The PDK used here is ASAP7 with modified .lib files: the timing, capacitance and power values were changed, while the .lef, .gds and wire RC files are unchanged. All results below are for the modified .lib, and differ from what the original PDK gives.

**src/rtl/adc_pkg.sv**
```systemverilog
// Shared types and default parameter values for the ADC SPI sequencer.
package adc_pkg;

    typedef enum logic [1:0] {
        IDLE,
        SETUP,
        SHIFT,
        QUIET
    } state_t;

    localparam int DEF_DATA_W     = 12;
    localparam int DEF_FRAME_BITS = 16;
    localparam int DEF_LEAD_BITS  = 4;
    localparam int DEF_NUM_CH     = 8;
    localparam int DEF_CH_W       = 3;
    localparam int DEF_ADDR_POS   = 2;
    localparam int DEF_CLK_DIV    = 4;
    localparam int DEF_CS_QUIET   = 2;

endpackage

```
**src/rtl/adc_spi_seq_if.sv**
```systemverilog
// Result stream towards the filter/DSP chain: tagged sample with valid/ready.
interface adc_spi_seq_if
    import adc_pkg::*;
#(
    parameter int DATA_W = DEF_DATA_W,
    parameter int CH_W   = DEF_CH_W
);

    logic [DATA_W-1:0] sample_data;
    logic [CH_W-1:0]   sample_ch;
    logic              sample_valid;
    logic              sample_ready;

    modport master (
        output sample_data,
        output sample_ch,
        output sample_valid,
        input  sample_ready
    );

    modport slave (
        input  sample_data,
        input  sample_ch,
        input  sample_valid,
        output sample_ready
    );

endinterface

```
**src/rtl/adc_sclk_gen.sv**
```systemverilog
// SPI clock divider: sclk idles high, toggles every CLK_DIV clk cycles while
// clr is low. The tick strobes announce the edge that the next clk edge makes.
module adc_sclk_gen
    import adc_pkg::*;
#(
    parameter int CLK_DIV = DEF_CLK_DIV
) (
    input  logic clk,
    input  logic rst,
    input  logic clr,
    output logic sclk,
    output logic rise_tick,
    output logic fall_tick
);

    localparam int CNT_W = $clog2(CLK_DIV);

    logic [CNT_W-1:0] cnt;
    logic             half_done;

    assign half_done = (cnt == CNT_W'(CLK_DIV - 1));
    assign rise_tick = half_done && !sclk;
    assign fall_tick = half_done && sclk;

    // Half-period counter and sclk toggle; clear parks sclk high with the count at zero.
    always_ff @(posedge clk) begin
        // NOTE: sequential state uses non-blocking assignments so every flop samples pre-edge values.
        if (rst || clr) begin
            cnt  <= '0;
            sclk <= 1'b1;
        end else if (half_done) begin
            cnt  <= '0;
            sclk <= ~sclk;
        end else begin
            cnt  <= cnt + CNT_W'(1);
        end
    end

endmodule

```
**src/rtl/adc_spi_seq.sv**
```systemverilog
// ADC SPI frame master: drives cs_n/sclk/din, round-robins the channel mask,
// captures one result per frame and hands it out on a valid/ready stream.
// The ADC is pipelined, so each frame returns the channel addressed one frame earlier.
module adc_spi_seq
    import adc_pkg::*;
#(
    parameter int DATA_W     = DEF_DATA_W,
    parameter int FRAME_BITS = DEF_FRAME_BITS,
    parameter int LEAD_BITS  = DEF_LEAD_BITS,
    parameter int NUM_CH     = DEF_NUM_CH,
    parameter int CH_W       = DEF_CH_W,
    parameter int ADDR_POS   = DEF_ADDR_POS,
    parameter int CLK_DIV    = DEF_CLK_DIV,
    parameter int CS_QUIET   = DEF_CS_QUIET
) (
    input  logic              clk,
    input  logic              rst,
    input  logic              enable,
    input  logic [NUM_CH-1:0] ch_mask,
    output logic              cs_n,
    output logic              sclk,
    output logic              din,
    input  logic              dout_adc,
    adc_spi_seq_if.master     sample,
    output logic              overrun,
    input  logic              overrun_clr,
    output logic              busy
);

    localparam int BIT_W = $clog2(FRAME_BITS);
    localparam int Q_W   = $clog2(CS_QUIET + 1);

    localparam logic [BIT_W-1:0] LAST_BIT  = BIT_W'(FRAME_BITS - 1);
    localparam logic [BIT_W-1:0] LAST_DATA = BIT_W'(LEAD_BITS + DATA_W - 1);
    localparam logic [Q_W-1:0]   LAST_Q    = Q_W'(CS_QUIET - 1);

    // Lowest enabled channel strictly above cur, else the lowest enabled channel.
    function automatic logic [CH_W-1:0] next_channel(input logic [CH_W-1:0]   cur,
                                                     input logic [NUM_CH-1:0] mask);
        logic [CH_W-1:0]   lowest;
        logic [CH_W-1:0]   above;
        logic              found_above;
        logic [NUM_CH-1:0] m;
        lowest      = '0;
        above       = '0;
        found_above = 1'b0;
        for (int i = NUM_CH - 1; i >= 0; i--) begin
            m = mask >> i;
            if (m[0]) begin
                lowest = CH_W'(i);
                if (i > int'(cur)) begin
                    above       = CH_W'(i);
                    found_above = 1'b1;
                end
            end
        end
        return found_above ? above : lowest;
    endfunction

    // Value of din during frame bit k: the address MSB-first inside its window, zero elsewhere.
    function automatic logic addr_bit(input logic [CH_W-1:0] addr, input int k);
        logic [CH_W-1:0] t;
        t = '0;
        if (k >= ADDR_POS && k < ADDR_POS + CH_W) begin
            t = addr << (k - ADDR_POS);
        end
        return t[CH_W-1];
    endfunction

    state_t            state;
    state_t            state_next;
    logic              go;
    logic              start_frame;
    logic              frame_end;
    logic              gen_clr;
    logic              rise_tick;
    logic              fall_tick;
    logic              in_data;
    logic [BIT_W-1:0]  bit_cnt;
    logic [Q_W-1:0]    q_cnt;
    logic [DATA_W-1:0] shreg;
    logic [CH_W-1:0]   ptr;
    logic [CH_W-1:0]   prev_ch;
    logic              prime;
    logic              done;

    assign go      = enable && (|ch_mask);
    assign in_data = (int'(bit_cnt) >= LEAD_BITS) && (int'(bit_cnt) < LEAD_BITS + DATA_W);
    assign gen_clr = !(state == SETUP || state == SHIFT) || frame_end;

    adc_sclk_gen #(
        .CLK_DIV (CLK_DIV)
    ) u_sclk_gen (
        .clk       (clk),
        .rst       (rst),
        .clr       (gen_clr),
        .sclk      (sclk),
        .rise_tick (rise_tick),
        .fall_tick (fall_tick)
    );

    // FSM state register.
    always_ff @(posedge clk) begin
        if (rst) state <= IDLE;
        else     state <= state_next;
    end

    // FSM next state plus frame start/end strobes.
    always_comb begin
        // NOTE: every output gets a default first so no latch is inferred.
        state_next  = state;
        start_frame = 1'b0;
        frame_end   = 1'b0;
        case (state)
            IDLE: begin
                if (go) begin
                    state_next  = SETUP;
                    start_frame = 1'b1;
                end
            end
            SETUP: begin
                if (fall_tick) state_next = SHIFT;
            end
            SHIFT: begin
                if (fall_tick && bit_cnt == LAST_BIT) begin
                    state_next = QUIET;
                    frame_end  = 1'b1;
                end
            end
            QUIET: begin
                if (q_cnt == LAST_Q) begin
                    if (go) begin
                        state_next  = SETUP;
                        start_frame = 1'b1;
                    end else begin
                        state_next  = IDLE;
                    end
                end
            end
            default: state_next = IDLE;
        endcase
    end

    // Frame datapath: pins, bit/quiet counters, sequencer, capture shift register.
    always_ff @(posedge clk) begin
        if (rst) begin
            cs_n    <= 1'b1;
            busy    <= 1'b0;
            din     <= 1'b0;
            bit_cnt <= '0;
            q_cnt   <= '0;
            shreg   <= '0;
            ptr     <= '0;
            prev_ch <= '0;
            prime   <= 1'b1;
            done    <= 1'b0;
        end else begin
            cs_n  <= !(state_next == SETUP || state_next == SHIFT);
            busy  <= (state_next != IDLE);
            done  <= 1'b0;
            q_cnt <= (state == QUIET) ? q_cnt + Q_W'(1) : '0;

            // ch_mask is looked at only here, once per frame.
            if (start_frame) begin
                ptr     <= next_channel(ptr, ch_mask);
                prev_ch <= ptr;
            end

            if (state == SETUP && fall_tick) begin
                bit_cnt <= '0;
                din     <= addr_bit(ptr, 0);
            end

            if (state == SHIFT) begin
                if (fall_tick) begin
                    if (bit_cnt == LAST_BIT) begin
                        din   <= 1'b0;
                        prime <= 1'b0;
                    end else begin
                        bit_cnt <= bit_cnt + BIT_W'(1);
                        din     <= addr_bit(ptr, int'(bit_cnt) + 1);
                    end
                end
                if (rise_tick && in_data) begin
                    shreg <= {shreg[DATA_W-2:0], dout_adc};
                end
                if (rise_tick && bit_cnt == LAST_DATA && !prime) begin
                    done <= 1'b1;
                end
            end

            if (state == QUIET && state_next == IDLE) begin
                prime <= 1'b1;
            end
        end
    end

    // Output register with valid/ready handshake and sticky overrun.
    always_ff @(posedge clk) begin
        if (rst) begin
            sample.sample_data  <= '0;
            sample.sample_ch    <= '0;
            sample.sample_valid <= 1'b0;
            overrun             <= 1'b0;
        end else begin
            if (done) begin
                sample.sample_data  <= shreg;
                sample.sample_ch    <= prev_ch;
                sample.sample_valid <= 1'b1;
            end else if (sample.sample_valid && sample.sample_ready) begin
                sample.sample_valid <= 1'b0;
            end

            // A fresh overwrite beats a simultaneous clear.
            if (done && sample.sample_valid && !sample.sample_ready) begin
                overrun <= 1'b1;
            end else if (overrun_clr) begin
                overrun <= 1'b0;
            end
        end
    end

endmodule

```
**src/flat_wrapper.sv**
```systemverilog
// flat-port wrapper written by rule: the top's interface ports become plain ports
module adc_spi_seq_flat import adc_pkg::*;
#(
    parameter int DATA_W     = DEF_DATA_W,
    parameter int FRAME_BITS = DEF_FRAME_BITS,
    parameter int LEAD_BITS  = DEF_LEAD_BITS,
    parameter int NUM_CH     = DEF_NUM_CH,
    parameter int CH_W       = DEF_CH_W,
    parameter int ADDR_POS   = DEF_ADDR_POS,
    parameter int CLK_DIV    = DEF_CLK_DIV,
    parameter int CS_QUIET   = DEF_CS_QUIET
)
  (clk, rst, enable, ch_mask, cs_n, sclk, din, dout_adc, overrun, overrun_clr, busy, sample_sample_data, sample_sample_ch, sample_sample_valid, sample_sample_ready);
  adc_spi_seq_if #(.DATA_W(DATA_W), .CH_W(CH_W)) sample_i ();
  input  logic clk;
  input  logic rst;
  input  logic enable;
  input  logic [NUM_CH-1:0] ch_mask;
  output logic cs_n;
  output logic sclk;
  output logic din;
  input  logic dout_adc;
  output logic overrun;
  input  logic overrun_clr;
  output logic busy;
  output wire logic [$bits(sample_i.sample_data)-1:0] sample_sample_data;
  output wire logic [$bits(sample_i.sample_ch)-1:0] sample_sample_ch;
  output wire logic [$bits(sample_i.sample_valid)-1:0] sample_sample_valid;
  input wire logic [$bits(sample_i.sample_ready)-1:0] sample_sample_ready;
  assign sample_sample_data = sample_i.sample_data;
  assign sample_sample_ch = sample_i.sample_ch;
  assign sample_sample_valid = sample_i.sample_valid;
  assign sample_i.sample_ready = sample_sample_ready;
  adc_spi_seq #(.DATA_W(DATA_W), .FRAME_BITS(FRAME_BITS), .LEAD_BITS(LEAD_BITS), .NUM_CH(NUM_CH), .CH_W(CH_W), .ADDR_POS(ADDR_POS), .CLK_DIV(CLK_DIV), .CS_QUIET(CS_QUIET)) u_core (.clk(clk), .rst(rst), .enable(enable), .ch_mask(ch_mask), .cs_n(cs_n), .sclk(sclk), .din(din), .dout_adc(dout_adc), .sample(sample_i), .overrun(overrun), .overrun_clr(overrun_clr), .busy(busy));
endmodule
```
**config.mk**
```make
export PLATFORM = asap7
export DESIGN_NAME = adc_spi_seq_flat
export DESIGN_NICKNAME = d
export VERILOG_FILES = /design/src/rtl/adc_pkg.sv /design/src/rtl/adc_spi_seq_if.sv /design/src/rtl/adc_sclk_gen.sv /design/src/rtl/adc_spi_seq.sv /design/src/flat_wrapper.sv
export SDC_FILE = /design/constraint.sdc
export NUM_CORES = 1
export LEC_CHECK = 0
export BUFFER_PORTS_ARGS = -buffer_cell BUFx2_ASAP7_75t_R
export CAP_MARGIN = 10
export CORE_MARGIN = 3
export CORE_UTILIZATION = 40
export CORNER = WC
export CTS_CLUSTER_DIAMETER = 5
export DETAILED_ROUTE_END_ITERATION = 16
export GPL_TIMING_DRIVEN = 0
export PLACE_DENSITY = 0.71
export SETUP_SLACK_MARGIN = 50.0
export SLEW_MARGIN = 5
export SYNTH_ARGS = -nofsm -noshare
export SYNTH_HDL_FRONTEND = slang
export SYNTH_SLANG_ARGS = --single-unit
export WC_NLDM_LIB_FILES = /design/modified/asap7sc7p5t_AO_RVT_SS_nldm_211120.lib /design/modified/asap7sc7p5t_INVBUF_RVT_SS_nldm_220122.lib /design/modified/asap7sc7p5t_OA_RVT_SS_nldm_211120.lib /design/modified/asap7sc7p5t_SIMPLE_RVT_SS_nldm_211120.lib /design/modified/asap7sc7p5t_SEQ_RVT_SS_nldm_220123.lib
```
**constraint.sdc**
```tcl
# times in ps, capacitances in fF
create_clock -name clk -period 1780 [get_ports clk]
set_input_delay 89 -clock clk [delete_from_list [all_inputs] [get_ports clk]]
set_output_delay 89 -clock clk [all_outputs]
set_load 5 [all_outputs]
```
**asap7_excerpts/config.mk**
```make
# Excerpt of asap7/config.mk
# The design's config.mk overrides what is set with ?=.
export DONT_USE_CELLS          = *x1p*_ASAP7* *xp*_ASAP7*
export DONT_USE_CELLS          += SDF* ICG*
export IO_PLACER_H             ?= M4
export IO_PLACER_V             ?= M5
export PLACE_DENSITY ?= 0.60
export MIN_ROUTING_LAYER       ?= M2
export MIN_CLK_ROUTING_LAYER   ?= M4
export MAX_ROUTING_LAYER       ?= M7
```
**asap7_excerpts/tech.lef**
```lef
# Excerpt of asap7/lef/asap7_tech_1x_201209.lef
LAYER M1
  TYPE ROUTING ;
  DIRECTION VERTICAL ;
  PITCH 0.036 ;
  WIDTH 0.018 ;
END M1
LAYER M2
  TYPE ROUTING ;
  DIRECTION HORIZONTAL ;
  WIDTH 0.018 ;
  PITCH 0.045 0.036 ;
END M2
LAYER M3
  TYPE ROUTING ;
  DIRECTION VERTICAL ;
  PITCH 0.036 ;
  WIDTH 0.018 ;
END M3
LAYER M4
  TYPE ROUTING ;
  DIRECTION HORIZONTAL ;
  PITCH 0.048 ;
  WIDTH 0.024 ;
END M4
LAYER M5
  TYPE ROUTING ;
  DIRECTION VERTICAL ;
  PITCH 0.048 ;
  WIDTH 0.024 ;
END M5
LAYER M6
  TYPE ROUTING ;
  DIRECTION HORIZONTAL ;
  PITCH 0.064 ;
  WIDTH 0.032 ;
END M6
LAYER M7
  TYPE ROUTING ;
  DIRECTION VERTICAL ;
  PITCH 0.064 ;
  WIDTH 0.032 ;
  TYPE ROUTING ;
  DIRECTION VERTICAL ;
END M7
# Excerpt of asap7/lef/asap7sc7p5t_28_R_1x_220121a.lef
SITE asap7sc7p5t
  CLASS CORE ;
  SIZE 0.054 BY 0.270 ;
END asap7sc7p5t
```
**asap7_excerpts/setRC.tcl**
```tcl
# Excerpt of asap7/setRC.tcl
# Resistance in kohm and capacitance in fF, per um of wire. Final timing uses extracted values instead.
set_layer_rc -layer M2 -resistance 4.62311E-02 -capacitance 1.84542E-01
set_layer_rc -layer M3 -resistance 3.63251E-02 -capacitance 1.53955E-01
set_layer_rc -layer M4 -resistance 2.03083E-02 -capacitance 1.89434E-01
set_layer_rc -layer M5 -resistance 1.93005E-02 -capacitance 1.71593E-01
set_layer_rc -layer M6 -resistance 1.18619E-02 -capacitance 1.76146E-01
set_layer_rc -layer M7 -resistance 1.25311E-02 -capacitance 1.47030E-01
set_wire_rc -signal -resistance 3.23151E-02 -capacitance 1.73323E-01
set_wire_rc -clock -resistance 5.13971E-02 -capacitance 1.44549E-01
```
**asap7_excerpts/modified/cells.lib**
```liberty
/* modified .lib: these are not the original PDK's values */
/* Excerpt of the modified library that the flow read. It holds, for a selection of cell families,
   the type with the most instances after synthesis of run 1. Some cells of the worst setup path
   after layout of run 1 are included. Delay tables are given for some arcs of that path, cut to the
   rows and columns near its slews and loads. Of an arc's conditions, only those that set its delay
   on the path are kept. The other tables are samples, cut to their first index points. All files
   have the units and conditions of the first. Everything else is left out. */
/* /design/modified/asap7sc7p5t_AO_RVT_SS_nldm_211120.lib (modified) */
library (asap7sc7p5t_AO_RVT_SS_nldm_211120) {
  delay_model : table_lookup;
  capacitive_load_unit (1,ff);
  leakage_power_unit : "1pW";
  time_unit : "1ps";
  voltage_unit : "1V";
  nom_voltage : 0.63;
  lu_table_template (delay_template_7x7_x1) {
    variable_1 : input_net_transition;
    variable_2 : total_output_net_capacitance;
  }
  cell (AO21x1_ASAP7_75t_R) {
    area : 0.08748;
    leakage_power () {
      value : 1930.64;
    }
    pin (Y) {
      direction : output;
      function : "(A1 * A2) + (B)";
    }
    pin (A1) {
      direction : input;
      capacitance : 0.555666;
    }
    pin (A2) {
      direction : input;
      capacitance : 0.570512;
    }
    pin (B) {
      direction : input;
      capacitance : 0.571472;
    }
  }
  cell (AO21x2_ASAP7_75t_R) {
    area : 0.10206;
    pin (Y) {
      direction : output;
      function : "(A1 * A2) + (B)";
      timing () {
        related_pin : "B";
        timing_sense : positive_unate;
        timing_type : combinational;
        when : "(!A1 * A2)";
        cell_fall (delay_template_7x7_x1) {
          index_1 ("20, 40");
          index_2 ("1.44, 2.88");
          values ( \
            "65.6632, 73.981", \
            "73.384, 81.6683" \
          );
        }
      }
    }
    pin (A1) {
      direction : input;
      capacitance : 0.556149;
    }
    pin (A2) {
      direction : input;
      capacitance : 0.572061;
    }
    pin (B) {
      direction : input;
      capacitance : 0.572711;
    }
  }
}
/* /design/modified/asap7sc7p5t_INVBUF_RVT_SS_nldm_220122.lib (modified) */
library (asap7sc7p5t_INVBUF_RVT_SS_nldm_211120) {
  lu_table_template (delay_template_7x7_x1) {
    variable_1 : input_net_transition;
    variable_2 : total_output_net_capacitance;
  }
  cell (BUFx12f_ASAP7_75t_R) {
    area : 0.26244;
    pin (Y) {
      direction : output;
      function : "A";
      timing () {
        related_pin : "A";
        timing_sense : positive_unate;
        timing_type : combinational;
        cell_fall (delay_template_7x7_x1) {
          index_1 ("20, 40, 80");
          index_2 ("5.76, 11.52");
          values ( \
            "52.8879, 59.223", \
            "65.3475, 71.8279", \
            "83.4787, 90.3069" \
          );
        }
      }
    }
    pin (A) {
      direction : input;
      capacitance : 2.15403;
    }
  }
  cell (BUFx2_ASAP7_75t_R) {
    area : 0.0729;
    leakage_power () {
      value : 3470.06;
    }
    pin (Y) {
      direction : output;
      function : "A";
    }
    pin (A) {
      direction : input;
      capacitance : 0.501435;
    }
  }
  cell (INVx1_ASAP7_75t_R) {
    area : 0.04374;
    leakage_power () {
      value : 1477.96;
    }
    pin (Y) {
      direction : output;
      function : "!A";
    }
    pin (A) {
      direction : input;
      capacitance : 0.839211;
    }
  }
  cell (INVx8_ASAP7_75t_R) {
    area : 0.1458;
    pin (Y) {
      direction : output;
      function : "!A";
      timing () {
        related_pin : "A";
        timing_sense : negative_unate;
        timing_type : combinational;
        cell_fall (delay_template_7x7_x1) {
          index_1 ("160, 320");
          index_2 ("5.76, 11.52");
          values ( \
            "56.2047, 76.3922", \
            "75.0368, 103.55" \
          );
        }
      }
    }
    pin (A) {
      direction : input;
      capacitance : 6.19714;
    }
  }
}
/* /design/modified/asap7sc7p5t_OA_RVT_SS_nldm_211120.lib (modified) */
library (asap7sc7p5t_OA_RVT_SS_nldm_211120) {
  lu_table_template (delay_template_7x7_x1) {
    variable_1 : input_net_transition;
    variable_2 : total_output_net_capacitance;
  }
  power_lut_template (power_template_7x7_x1) {
    variable_1 : input_transition_time;
    variable_2 : total_output_net_capacitance;
  }
  cell (OA211x2_ASAP7_75t_R) {
    area : 0.11664;
    leakage_power () {
      value : 2334.51;
    }
    pin (Y) {
      direction : output;
      function : "(A1 * B * C) + (A2 * B * C)";
      timing () {
        related_pin : "B";
        timing_sense : positive_unate;
        timing_type : combinational;
        when : "(A1 * !A2 * C)";
        cell_rise (delay_template_7x7_x1) {
          index_1 ("20, 40");
          index_2 ("1.44, 2.88, 5.76");
          values ( \
            "49.3367, 56.8299, 69.3987", \
            "55.2976, 62.7677, 75.3255" \
          );
        }
      }
      internal_power () {
        related_pin : "C";
        when : "(!A1 * A2 * B)";
        rise_power (power_template_7x7_x1) {
          index_1 ("5, 10, 20");
          index_2 ("1.44, 2.88");
          values ( \
            "0.129784, 0.133185", \
            "0.129173, 0.132584", \
            "0.128099, 0.131781" \
          );
        }
      }
    }
    pin (A1) {
      direction : input;
      capacitance : 0.597324;
    }
    pin (A2) {
      direction : input;
      capacitance : 0.635452;
    }
    pin (B) {
      direction : input;
      capacitance : 0.481723;
    }
    pin (C) {
      direction : input;
      capacitance : 0.495206;
    }
  }
}
/* /design/modified/asap7sc7p5t_SIMPLE_RVT_SS_nldm_211120.lib (modified) */
library (asap7sc7p5t_SIMPLE_RVT_SS_nldm_211120) {
  lu_table_template (delay_template_7x7_x1) {
    variable_1 : input_net_transition;
    variable_2 : total_output_net_capacitance;
  }
  power_lut_template (power_template_7x7_x1) {
    variable_1 : input_transition_time;
    variable_2 : total_output_net_capacitance;
  }
  cell (AND2x2_ASAP7_75t_R) {
    area : 0.08748;
    leakage_power () {
      value : 5013.78;
    }
    pin (Y) {
      direction : output;
      function : "(A * B)";
      timing () {
        related_pin : "A";
        timing_sense : positive_unate;
        timing_type : combinational;
        cell_rise (delay_template_7x7_x1) {
          index_1 ("5, 10, 20");
          index_2 ("1.44, 2.88, 5.76");
          values ( \
            "35.9811, 43.1957, 55.9029", \
            "37.7943, 45.0054, 57.7214", \
            "41.1253, 48.3138, 61.0259" \
          );
        }
      }
    }
    pin (A) {
      direction : input;
      capacitance : 0.451971;
    }
    pin (B) {
      direction : input;
      capacitance : 0.495292;
    }
  }
  cell (NAND2x1_ASAP7_75t_R) {
    area : 0.08748;
    leakage_power () {
      value : 1978.61;
    }
    pin (Y) {
      direction : output;
      function : "(!A) + (!B)";
      timing () {
        related_pin : "B";
        timing_sense : negative_unate;
        timing_type : combinational;
        cell_rise (delay_template_7x7_x1) {
          index_1 ("20, 40");
          index_2 ("0.72, 1.44, 2.88");
          values ( \
            "16.8461, 21.4269, 30.5922", \
            "22.1813, 28.2122, 37.6536" \
          );
        }
      }
      internal_power () {
        related_pin : "B";
        rise_power (power_template_7x7_x1) {
          index_1 ("5, 10, 20");
          index_2 ("0.72, 1.44, 2.88");
          values ( \
            "0.161027, 0.166064, 0.169728", \
            "0.154414, 0.160721, 0.165089", \
            "0.149278, 0.15268, 0.159048" \
          );
        }
      }
    }
    pin (A) {
      direction : input;
      capacitance : 0.971144;
    }
    pin (B) {
      direction : input;
      capacitance : 0.970666;
    }
  }
  cell (NOR2x1_ASAP7_75t_R) {
    area : 0.08748;
    leakage_power () {
      value : 2393.98;
    }
    pin (Y) {
      direction : output;
      function : "(!A * !B)";
      timing () {
        related_pin : "A";
        timing_sense : negative_unate;
        timing_type : combinational;
        cell_rise (delay_template_7x7_x1) {
          index_1 ("5, 10");
          index_2 ("0.72, 1.44, 2.88");
          values ( \
            "16.4547, 21.9419, 32.7963", \
            "18.3806, 23.9085, 34.8075" \
          );
        }
      }
    }
    pin (A) {
      direction : input;
      capacitance : 1.12825;
    }
    pin (B) {
      direction : input;
      capacitance : 1.14678;
    }
  }
  cell (OR4x1_ASAP7_75t_R) {
    area : 0.10206;
    leakage_power () {
      value : 1611.4;
    }
    pin (Y) {
      direction : output;
      function : "(A) + (B) + (C) + (D)";
    }
    pin (A) {
      direction : input;
      capacitance : 0.770043;
    }
    pin (B) {
      direction : input;
      capacitance : 0.708733;
    }
    pin (C) {
      direction : input;
      capacitance : 0.703136;
    }
    pin (D) {
      direction : input;
      capacitance : 0.729675;
    }
  }
  cell (OR5x1_ASAP7_75t_R) {
    area : 0.11664;
    pin (Y) {
      direction : output;
      function : "(A) + (B) + (C) + (D) + (E)";
      timing () {
        related_pin : "C";
        timing_sense : positive_unate;
        timing_type : combinational;
        cell_fall (delay_template_7x7_x1) {
          index_1 ("40, 80");
          index_2 ("0.72, 1.44, 2.88");
          values ( \
            "94.8322, 103.974, 118.396", \
            "103.217, 112.422, 126.818" \
          );
        }
      }
    }
    pin (A) {
      direction : input;
      capacitance : 0.671451;
    }
    pin (B) {
      direction : input;
      capacitance : 0.604287;
    }
    pin (C) {
      direction : input;
      capacitance : 0.60214;
    }
    pin (D) {
      direction : input;
      capacitance : 0.603919;
    }
    pin (E) {
      direction : input;
      capacitance : 0.655621;
    }
  }
  cell (XOR2x2_ASAP7_75t_R) {
    area : 0.16038;
    leakage_power () {
      value : 5167.7;
    }
    pin (Y) {
      direction : output;
      function : "(A * !B) + (!A * B)";
      timing () {
        related_pin : "A";
        timing_sense : positive_unate;
        timing_type : combinational;
        when : "!B";
        cell_rise (delay_template_7x7_x1) {
          index_1 ("5, 10, 20");
          index_2 ("1.44, 2.88");
          values ( \
            "40.8197, 48.3646", \
            "42.6196, 50.1484", \
            "45.7202, 53.2487" \
          );
        }
      }
    }
    pin (A) {
      direction : input;
      capacitance : 0.872673;
    }
    pin (B) {
      direction : input;
      capacitance : 0.928191;
    }
  }
}
/* /design/modified/asap7sc7p5t_SEQ_RVT_SS_nldm_220123.lib (modified) */
library (asap7sc7p5t_SEQ_RVT_SS_nldm_220123) {
  lu_table_template (delay_template_7x7) {
    variable_1 : input_net_transition;
    variable_2 : total_output_net_capacitance;
  }
  power_lut_template (passive_power_template_7x1) {
    variable_1 : input_transition_time;
  }
  cell (DFFHQNx1_ASAP7_75t_R) {
    area : 0.2916;
    leakage_power () {
      value : 5320.53;
    }
    pin (QN) {
      direction : output;
      function : "IQN";
      timing () {
        related_pin : "CLK";
        timing_sense : non_unate;
        timing_type : rising_edge;
        cell_rise (delay_template_7x7) {
          index_1 ("160, 320");
          index_2 ("2.88, 5.76, 11.52, 23.04");
          values ( \
            "195.903, 228.641, 287.545, 402.13", \
            "227.763, 260.493, 319.39, 434.051" \
          );
        }
      }
    }
    pin (CLK) {
      direction : input;
      capacitance : 0.638692;
      internal_power () {
        when : "(!D * !QN)";
        fall_power (passive_power_template_7x1) {
          index_1 ("5, 10");
          values ( \
            "0.338476, 0.336899" \
          );
        }
      }
    }
    pin (D) {
      direction : input;
      capacitance : 0.750358;
    }
    ff (IQN,IQNN) {
      clocked_on : "CLK";
      next_state : "!D";
    }
  }
}
```
(results with the modified .lib)
# Use of the excerpt's cells after synthesis of run 1
synth_cell_usage:
  columns: ["cell_type", "count", "total_area_um2"]
  rows:
  - ["INVx1", 53, 2.318]
  - ["DFFHQNx1", 51, 14.872]
  - ["NAND2x1", 39, 3.412]
  - ["OA211x2", 35, 4.082]
  - ["AO21x1", 15, 1.312]
  - ["BUFx2", 10, 0.729]
  - ["NOR2x1", 9, 0.787]
  - ["OR4x1", 7, 0.714]
  - ["AND2x2", 7, 0.612]
  - ["BUFx12f", 4, 1.050]
  - ["XOR2x2", 2, 0.321]
  - ["INVx8", 2, 0.292]
  - ["OR5x1", 1, 0.117]
  - ["AO21x2", 1, 0.102]
  - ["types not in the excerpt (22)", 64, 7.625]
  - ["all cells", 300, 38.345]

# Slew, load and delay along the final worst setup path of run 1
# Loads are pin plus wire capacitance. Wire resistance can move a delay away from a plain table lookup.
layout_launch:
  path_kind: "flip-flop to flip-flop"
  launch_clock_arrival_ps: 192.8
layout_arcs:
  columns: ["cell_type", "arc", "edges", "wire_delay_in_ps", "input_transition_ps", "output_load_fF", "cell_delay_ps"]
  rows:
  - ["DFFHQNx1", "CLK to QN", "rise to rise", 0.0, 186.3, 9.21, 268.8]
  - ["INVx8", "A to Y", "rise to fall", 0.8, 232.2, 2.77, 52.2]
  - ["OR5x1", "C to Y", "fall to fall", 0.2, 70.2, 0.92, 103.7]
  - ["AO21x2", "B to Y", "fall to fall", 0.1, 36.5, 2.17, 76.2]
  - ["BUFx12f", "A to Y", "fall to fall", 0.1, 38.5, 8.77, 67.6]
  - ["BUFx12f", "A to Y", "fall to fall", 0.4, 29.5, 10.11, 63.4]
  - ["NAND2x1", "B to Y", "fall to rise", 0.4, 31.5, 0.71, 19.8]
  - ["OA211x2", "B to Y", "rise to rise", 0.1, 34.8, 0.98, 51.3]
layout_capture:
  arrival_ps: 898.1
  required_time_ps: 1943.8
  setup_slack_ps: 1045.7

(results with the modified .lib)
==> results of run 1 <==
[area by class of cell]
cell class              count  area (um2)  share of cell area (%)
clock inverters             3       0.539                    1.20
plain buffers              22        2.89                    6.45
multi-input cells         171        17.9                    40.0
inverters                  56        2.67                    5.96
well taps                  70        2.04                    4.56
clock buffers               5       0.365                   0.814
repair buffers             48        3.50                    7.81
flip-flops and latches     51        14.9                    33.2
[through the flow]
step                area [um2]  instances
floorplan                 38.3        300
global placement          42.7        402
CTS                       44.7        425
global route              44.8        426
finish                    44.8        426
detailed placement        42.7        402
[report_power, final]
part / switching (mW) / internal (mW)
combinational: 0.00346 / 0.00282
sequential: 0.000203 / 0.0210
clock: 0.0126 / 0.00413
[kinds of logic after synthesis]
family          Yosys count  synth area share [%]
compound gates           86                  25.7
simple gates             82                  19.8
xor+xnor                  3                  1.25
buf+inv                  78                  14.5
flops                    51                  38.8
[sequential cells by signal, summed over array words and instances, names as in the netlist]
name                        flops
u_core.u_sclk_gen.cnt           2
u_core.sample.sample_valid      1
u_core.busy                     1
u_core.sample.sample_ch         3
u_core.q_cnt                    2
u_core.prime                    1
u_core.sample.sample_data      12
u_core.overrun                  1
u_core.prev_ch                  3
u_core.ptr                      3
u_core.u_sclk_gen.sclk          1
u_core.shreg                   12
u_core.state                    2
u_core.done                     1
u_core.din                      1
u_core.cs_n                     1
u_core.bit_cnt                  4
[worst register-to-register path, stage delays in order, from the launching register on]
cell and delay [ps]:
DFFHQNx1 269, INVx8 53, OR5x1 104, AO21x2 76
BUFx12f 68, BUFx12f 64, NAND2x1 20, OA211x2 51
[repair_timing]
action | CTS | global route
setup buffers | 0 | 0
setup endpoints to repair | 0 | 0
hold buffers | 15 | 1
endpoints found under the hold margin | 12 | 2
[per-layer routing]
layer / GRT usage (%) / wire length, um / vias up
M1: - / - / 1108
M2: 6.76 / 266 / 1367
M3: 6.67 / 329 / 109
M4: 1.67 / 63 / 25
M5: 0.897 / 21 / 0
M6: 0 / 0 / 0
M7: 0 / 0 / -
[cell usage in the layout, fill, tap and decap left out, types with 5 or more instances in the layout]
master	instances
OA211x2	35
BUFx2	63
AND2x2	7
AND3x1	7
NOR2x1	9
NAND2x1	39
INVx1	53
AO21x1	15
DFFHQNx1	51
OAI21x1	5
OA21x2	13
OR3x1	5
BUFx6f	7
OR4x1	7
[worst paths after layout]
| kind | depth (start not counted) | from | to | slack, ps |
|---|---|---|---|---|
| setup / recovery | 7 | u_core.u_sclk_gen.sclk$_SDFFE_PP1P_ | u_core.shreg[4]$_SDFFE_PP0P_ | 1046 |
| hold / removal | 4 | rst | u_core.q_cnt[1]$_SDFF_PP0_ | 11 |
| setup reg to reg | 7 | u_core.u_sclk_gen.sclk$_SDFFE_PP1P_ | u_core.shreg[4]$_SDFFE_PP0P_ | 1046 |
| hold reg to reg | 1 | u_core.prime$_SDFFE_PP1P_ | u_core.done$_SDFF_PP0_ | 131 |
==> results.json, run 1 <==
{
  "status": "complete, no violations",
  "clk_latency_ps": 195,
  "synth.top_cell.area_share_pct": 38.8,
  "path_max_fanout": 10,
  "die_height_um": 15.8,
  "htreeDepth": 2,
  "critPathMaxStageDelay_ps": 269,
  "max_cap_viol_count": 0,
  "fin_crit_sh_pct": 41.3,
  "gr-total-overflow": 0,
  "setup_violations": 0,
  "gp_congestion": 0.524,
  "io-pin-count": 35,
  "syn_area_per_cell_um2": 0.128,
  "drive_gt1_share_pct": 40.7,
  "hold_slack_ps": 11.2,
  "yosys_warnings": 1,
  "gr-usage-all-layers_pct": 3.30,
  "drtAntennaViolNets": 0,
  "ys_ff_latch": 51,
  "synth_common_cells": "INVx1, DFFHQNx1, NAND2x1, OA211x2, AO21x1",
  "syn-num-nets": 314,
  "path_common_cell": "BUFx12f",
  "die_w_um": 15.8,
  "hp-class": "in2reg",
  "post-route-min-period_ps": 734,
  "yosys.cell_types.count": 36,
  "cp.required_ps": 1944,
  "drc": 0,
  "yosys-top-cells-area": "DFFHQNx1, OA211x2, NAND2x1",
  "power.density_nw_per_um2": 1010,
  "rows": 35,
  "drv_slew": 0,
  "seq_area_frac_synth_pct": 38.8,
  "cts_sinks": 51,
  "crit_slowest_cell": "DFFHQNx1",
  "dr.pass1.iters": 2,
  "end_kind": "flop",
  "worst_pin_slew_ps": 232,
  "dieArea_um2": 249,
  "fin_skew_ps": 25.4,
  "worst_slew_margin_rel_pct": 27.4,
  "start_util_pct": 41.7,
  "vias": 2609,
  "grt_pass1_wl_um": 1090,
  "synth_ff_type": "DFFHQNx1",
  "cts_resized": 0,
  "async_flop_share_pct": 0,
  "drt_iter0_markers": 101,
  "rsz0062_at_grt": "no",
  "fin_nets": 369,
  "clkTransAtPathRegs_ps": 186,
  "area_growth_pct": 16.8,
  "power_mw": 0.0453,
  "antenna_cells": 0,
  "post-dp-hpwl_um": 533,
  "syn_inst": 300,
  "crit_path_start_kind": "flop",
  "root_buffer": "BUFx2",
  "cp_top_family": "flip-flops",
  "synth_most_common_cell": "INVx1",
  "arrival_ps": 898,
  "hold_viol": 0,
  "synth_area_um2": 38.3,
  "yosysTopAreaCell": "DFFHQNx1",
  "coreArea_um2": 91.9,
  "cts_tree": "built",
  "viasPerCell": 6.12,
  "routed_wl_um": 680,
  "worst-path-buf-inv": 3,
  "final_util_pct": 48.8,
  "grt_pass1_vias": 2418,
  "ir_drop_mv": 0.434,
  "cts_max_path_buffers": 2,
  "worst_slack_ps": 1046,
  "wl_per_cell_um": 1.60,
  "portBuffers": 32,
  "p_leak_nw": 1010,
  "fillCellCount": 476,
  "setup_tns_ps": 0,
  "cts_buffers": 5,
  "path_class": "reg2reg",
  "maxClockFrequency_ghz": 1.36,
  "grt_max_degree": 19,
  "crit_chain": "INVx8, OR5x1, AO21x2, BUFx12f, BUFx12f, NAND2x1, OA211x2",
  "place_ws_ps": 1091
}
Power figures use the tool's default switching activity.
==> run 2: changes to the inputs <==
==> constraint.sdc (replaced) <==
# times in ps, capacitances in fF
create_clock -name clk -period 680 [get_ports clk]
set_input_delay 34 -clock clk [delete_from_list [all_inputs] [get_ports clk]]
set_output_delay 34 -clock clk [all_outputs]
set_load 5 [all_outputs]
(results with the modified .lib)
==> run 2 against run 1 <==
Against the previous run:
- the flow now finishes with violations (setup timing)
- via count up 4.1%
- die area unchanged
- hold slack better by 2.1 ps
- global-route usage up 0.18 points
- register-to-register slack worse by 1100 ps
- design area up 5.7%
- clock skew down 2.0 ps
- largest power group unchanged
- highest routed layer unchanged
==> results.json, run 2 (synthesized netlist as in run 1, its figures left out) <==
{
  "post-dp-hpwl_um": 527,
  "gp_congestion": 0.524,
  "cts_tree": "built",
  "hold_viol": 0,
  "setup_tns_ps": -19.1,
  "worst_pin_slew_ps": 169,
  "dieArea_um2": 249,
  "grt_max_degree": 16,
  "wl_per_cell_um": 1.56,
  "m2_usage_pct": 7.13,
  "die_w_um": 15.8,
  "cts_buffers": 5,
  "start_util_pct": 41.7,
  "power.density_nw_per_um2": 2510,
  "worst_slew_margin_rel_pct": 47.2,
  "vias": 2715,
  "final_cell_area_um2": 47.3,
  "dr.pass1.iters": 2,
  "timing.rr.end": "u_core.shreg[3]$_SDFFE_PP0P_",
  "drt_iter0_markers": 92,
  "violations": "setup timing",
  "grt_pass1_vias": 2547,
  "grtUsagem4_pct": 1.66,
  "fillCellCount": 482,
  "htreeDepth": 2,
  "cts_sinks": 51,
  "worst_slack_ps": -4.66,
  "post-route-min-period_ps": 685,
  "reg2reg_from": "u_core.state[0]$_SDFF_PP0_",
  "path_class": "reg2reg",
  "power_mw": 0.119,
  "arrival_ps": 838,
  "drc": 0,
  "end_kind": "flop",
  "whs_path_depth": 6,
  "hold_path.startpoint": "ch_mask[6]",
  "clk_latency_ps": 185,
  "viasPerCell": 5.98,
  "cts_max_path_buffers": 2,
  "hp-class": "in2reg",
  "path_max_fanout": 6,
  "clkTransAtPathRegs_ps": 168,
  "max_cap_viol_count": 0,
  "crit_path_start_kind": "flop",
  "portBuffers": 32,
  "ff2ff_path_depth": 8,
  "coreArea_um2": 91.9,
  "fin_nets": 397,
  "layout_common_cells": "BUFx2, INVx1, DFFHQNx1, NAND2x1, OA211x2",
  "drtAntennaViolNets": 0,
  "ir_drop_mv": 1.20,
  "grt.busiest_layer": "M2",
  "routed_wl_um": 708,
  "io-pin-count": 35,
  "grt_pass1_wl_um": 1150,
  "gr-total-overflow": 0,
  "mostFrequentLayoutCell": "BUFx2",
  "gr-usage-all-layers_pct": 3.48,
  "status": "complete, but fails checks",
  "place_area_um2": 42.7,
  "rrSetupSlack_ps": -5,
  "root_buffer": "BUFx2",
  "dp_cells": 402,
  "drv_slew": 0,
  "p_leak_nw": 1130,
  "holdPathEnd": "u_core.ptr[2]$_SDFFE_PP0P_",
  "reg_top3": "u_core.sample.sample_data (12), u_core.shreg (12), u_core.bit_cnt (4)",
  "place_ws_ps": 17.0,
  "fin_crit_sh_pct": 101,
  "rsz0062_at_grt": "yes",
  "maxClockFrequency_ghz": 1.46,
  "rows": 35,
  "die_height_um": 15.8,
  "setup_violations": 5,
  "finalNonFillerCells": 454,
  "cp.required_ps": 833,
  "area_growth_pct": 23.5,
  "fin_skew_ps": 23.4,
  "antenna_cells": 0,
  "gr-usage-m3_pct": 7.13,
  "drive_gt1_share_pct": 45.8
}
## run 2: worst max-delay path by stage
stage / end / depth (start not counted) / from
2_1_floorplan: u_core.shreg[1]$_SDFFE_PP0P_ / 7 / u_core.u_sclk_gen.sclk$_SDFFE_PP1P_
3_5_place_dp: u_core.shreg[6]$_SDFFE_PP0P_ / 8 / u_core.state[0]$_SDFF_PP0_
4_1_cts: u_core.shreg[3]$_SDFFE_PP0P_ / 8 / u_core.state[0]$_SDFF_PP0_
6_report: u_core.shreg[3]$_SDFFE_PP0P_ / 8 / u_core.state[0]$_SDFF_PP0_
3_3_place_gp: u_core.shreg[8]$_SDFFE_PP0P_ / 8 / u_core.state[0]$_SDFF_PP0_
5_1_grt: u_core.shreg[6]$_SDFFE_PP0P_ / 8 / u_core.state[0]$_SDFF_PP0_
## run 2: power breakdown
part	internal (mW)	switching (mW)
logic	0.00890	0.00962
clock network	0.0160	0.0285
registers	0.0544	0.000447
total	0.0793	0.0386
## run 2: timing repair
item                                    in CTS  in global routing
hold endpoints to repair                    16                  0
hold buffers                                26                  0
pin swaps                                    3                  4
gates cloned                                 1                  0
endpoints found under the setup margin      22                 25
setup buffers                               13                  4
resized for setup                            6                  3
## run 2: area by class of cell
cell class | count | area (um2) | share of cell area [%]
Sequential cell | 51 | 14.9 | 31.4
Clock buffer | 7 | 0.714 | 1.51
Clock inverter | 1 | 0.0875 | 0.185
Timing Repair Buffer | 76 | 6.01 | 12.7
Tap cell | 70 | 2.04 | 4.31
Inverter | 56 | 2.67 | 5.64
Multi-Input combinational cell | 171 | 18.0 | 38.0
Buffer | 22 | 2.95 | 6.22
## run 2: worst max-delay path, stage by stage (launching register included)
cell and delay, ps:
DFFHQNx1 190, BUFx12f 81, INVx8 23, OR5x1 83, AO21x2 77, BUFx12f 69
BUFx12f 60, NAND2x1 17, OA211x2 50
## run 2: stage by stage
| stage | utilization [%] | hold slack [ps] |
|---|---|---|
| finish | 51.5 | 13.3 |
| global route | 51.5 | 5.89 |
| CTS | 51.1 | 7.07 |
| detailed placement | 46.5 | 103 |
| global placement | 46.5 | 99.9 |
| floorplan | - | 57.0 |
## run 2: metal layers
layer  share of wire [%]  routed length (um)
M7                     0                   0
M6                     0                   0
M5                   2.7                  19
M4                   8.2                  58
M3                    50                 351
M2                    39                 278
==> run 3: changes to the inputs <==
--- a/config.mk
+++ b/config.mk
@@ -8,12 +8,12 @@
 export BUFFER_PORTS_ARGS = -buffer_cell BUFx2_ASAP7_75t_R
 export CAP_MARGIN = 10
 export CORE_MARGIN = 3
-export CORE_UTILIZATION = 40
+export CORE_UTILIZATION = 35
 export CORNER = WC
 export CTS_CLUSTER_DIAMETER = 5
 export DETAILED_ROUTE_END_ITERATION = 16
 export GPL_TIMING_DRIVEN = 0
-export PLACE_DENSITY = 0.71
+export PLACE_DENSITY = 0.65
 export SETUP_SLACK_MARGIN = 50.0
 export SLEW_MARGIN = 5
 export SYNTH_ARGS = -nofsm -noshare
(results with the modified .lib)
==> run 3 against run 2 <==
Against the previous run:
- the flow still finishes with violations (setup timing)
- register-to-register slack got worse by 5 ps
- non-clock buffer count decreased by 1
- clock power about the same
- cell count increased by 0.66%
- utilization decreased by 5.6 points
- routed wire length increased by 2.3%
- global-route usage decreased by 0.12 points
==> results.json, run 3 (synthesized netlist as in run 1, its figures left out) <==
{
  "cts_sinks": 51,
  "start_util_pct": 36.8,
  "vias": 2698,
  "path_class": "reg2reg",
  "setup_violations": 15,
  "cts_buffers": 5,
  "drv_slew": 0,
  "rows": 37,
  "dieArea_um2": 271,
  "finalNonFillerCells": 457,
  "route.m4.wl_um": 69,
  "fin_skew_ps": 25.1,
  "htreeDepth": 2,
  "drt-m2-wl_um": 286,
  "drive_gt1_share_pct": 46.0,
  "reg_top3": "u_core.sample.sample_data (12), u_core.shreg (12), u_core.bit_cnt (4)",
  "wl_m3_um": 350,
  "worst_slack_ps": -9.16,
  "maxClockFrequency_ghz": 1.45,
  "m2_usage_pct": 7.23,
  "routed_wl_um": 724,
  "dp_cells": 406,
  "grtUsagem4_pct": 1.68,
  "end_kind": "flop",
  "mostFrequentLayoutCell": "BUFx2",
  "cp.required_ps": 843,
  "wl_per_cell_um": 1.58,
  "worst_pin_slew_ps": 196,
  "status": "complete, but fails checks",
  "max_cap_viol_count": 0,
  "hp-class": "in2reg",
  "clkTransAtPathRegs_ps": 193,
  "layout_common_cells": "BUFx2, INVx1, DFFHQNx1, NAND2x1, OA211x2",
  "grt_pass1_wl_um": 1210,
  "hold_viol": 0,
  "worst_slew_margin_rel_pct": 38.6,
  "fillCellCount": 564,
  "cts_tree": "built",
  "violations": "setup timing",
  "grt_max_degree": 19,
  "path_max_fanout": 5,
  "rsz0062_at_grt": "yes",
  "gr-total-overflow": 0,
  "fin_nets": 396,
  "area_growth_pct": 24.7,
  "portBuffers": 32,
  "p_leak_nw": 1130,
  "fin_crit_sh_pct": 101,
  "die_w_um": 16.5,
  "drc": 0,
  "post-dp-hpwl_um": 543,
  "post-route-min-period_ps": 689,
  "gr-usage-m3_pct": 6.54,
  "antenna_cells": 0,
  "die_height_um": 16.5,
  "power.density_nw_per_um2": 2500,
  "grt.busiest_layer": "M2",
  "cts_max_path_buffers": 2,
  "ir_drop_mv": 1.01,
  "setup_tns_ps": -77.7,
  "root_buffer": "BUFx2",
  "drtAntennaViolNets": 0,
  "viasPerCell": 5.90,
  "crit_path_start_kind": "flop",
  "gr-usage-all-layers_pct": 3.36,
  "drt_iter0_markers": 67,
  "clk_latency_ps": 195,
  "gp_congestion": 0.515,
  "arrival_ps": 852,
  "dr.pass1.iters": 3,
  "grt_pass1_vias": 2612,
  "coreArea_um2": 104,
  "io-pin-count": 35
}
-- run 3: final cells by class --
class                           count  area (um2)  share of cell area (%)
Multi-Input combinational cell    171        18.1                    37.9
Sequential cell                    51        14.9                    31.1
Timing Repair Buffer               75        6.15                    12.9
Buffer                             22        2.90                    6.07
Inverter                           56        2.67                    5.58
Tap cell                           74        2.16                    4.51
Clock inverter                      3       0.554                    1.16
Clock buffer                        5       0.365                   0.762
-- run 3: worst max-delay path, cell delays in order, from the launching register on --
cell and delay (ps):
DFFHQNx1 194, BUFx12f 79, INVx8 22, OR5x1 89, AO21x2 77, BUFx12f 68
BUFx12f 59, NAND2x1 17, OA211x2 49
-- run 3: timing repair --
action,4_1_cts,5_1_grt
pin swaps,9,6
endpoints found under the setup margin,24,26
setup buffers,11,3
gates cloned,1,0
gates resized for setup,8,9
hold buffers,28,0
endpoints found under the hold margin,22,0
-- run 3: metal layers --
layer / vias to the layer above / share of wire [%]
M5: 0 / 2.3
M6: 0 / 0
M7: - / 0
M2: 1422 / 40
M4: 22 / 9.5
M1: 1161 / -
M3: 93 / 48
-- run 3: through the flow --
step	power (mW)	worst slack, ps	instance area, um2	util, %	hold slack (ps)
after floorplan	0.0689	38.9	38.4	-	57.0
after detailed placement	0.0721	17.6	42.9	41.2	103
final	0.119	-9.16	47.8	45.9	15.6
after global placement	0.0720	21.3	42.9	41.2	100
after CTS	0.120	-7.43	47.4	45.5	10.6
after global routing	0.124	-26.0	47.8	45.9	5.61
-- run 3: worst paths after layout --
| check | cells past startpoint | endpoint | start | slack, ps |
|---|---|---|---|---|
| worst max-delay path | 8 | u_core.shreg[4]$_SDFFE_PP0P_ | u_core.state[0]$_SDFF_PP0_ | -9 |
| worst min-delay path | 6 | u_core.ptr[2]$_SDFFE_PP0P_ | ch_mask[3] | 16 |
| worst max register to register | 8 | u_core.shreg[4]$_SDFFE_PP0P_ | u_core.state[0]$_SDFF_PP0_ | -9 |
| worst min register to register | 1 | u_core.done$_SDFF_PP0_ | u_core.prime$_SDFFE_PP1P_ | 129 |
-- run 3: power by group --
part           switching [mW]  internal (mW)
registers            0.000540         0.0551
logic                 0.00954        0.00890
clock network          0.0331         0.0110
total                  0.0432         0.0750
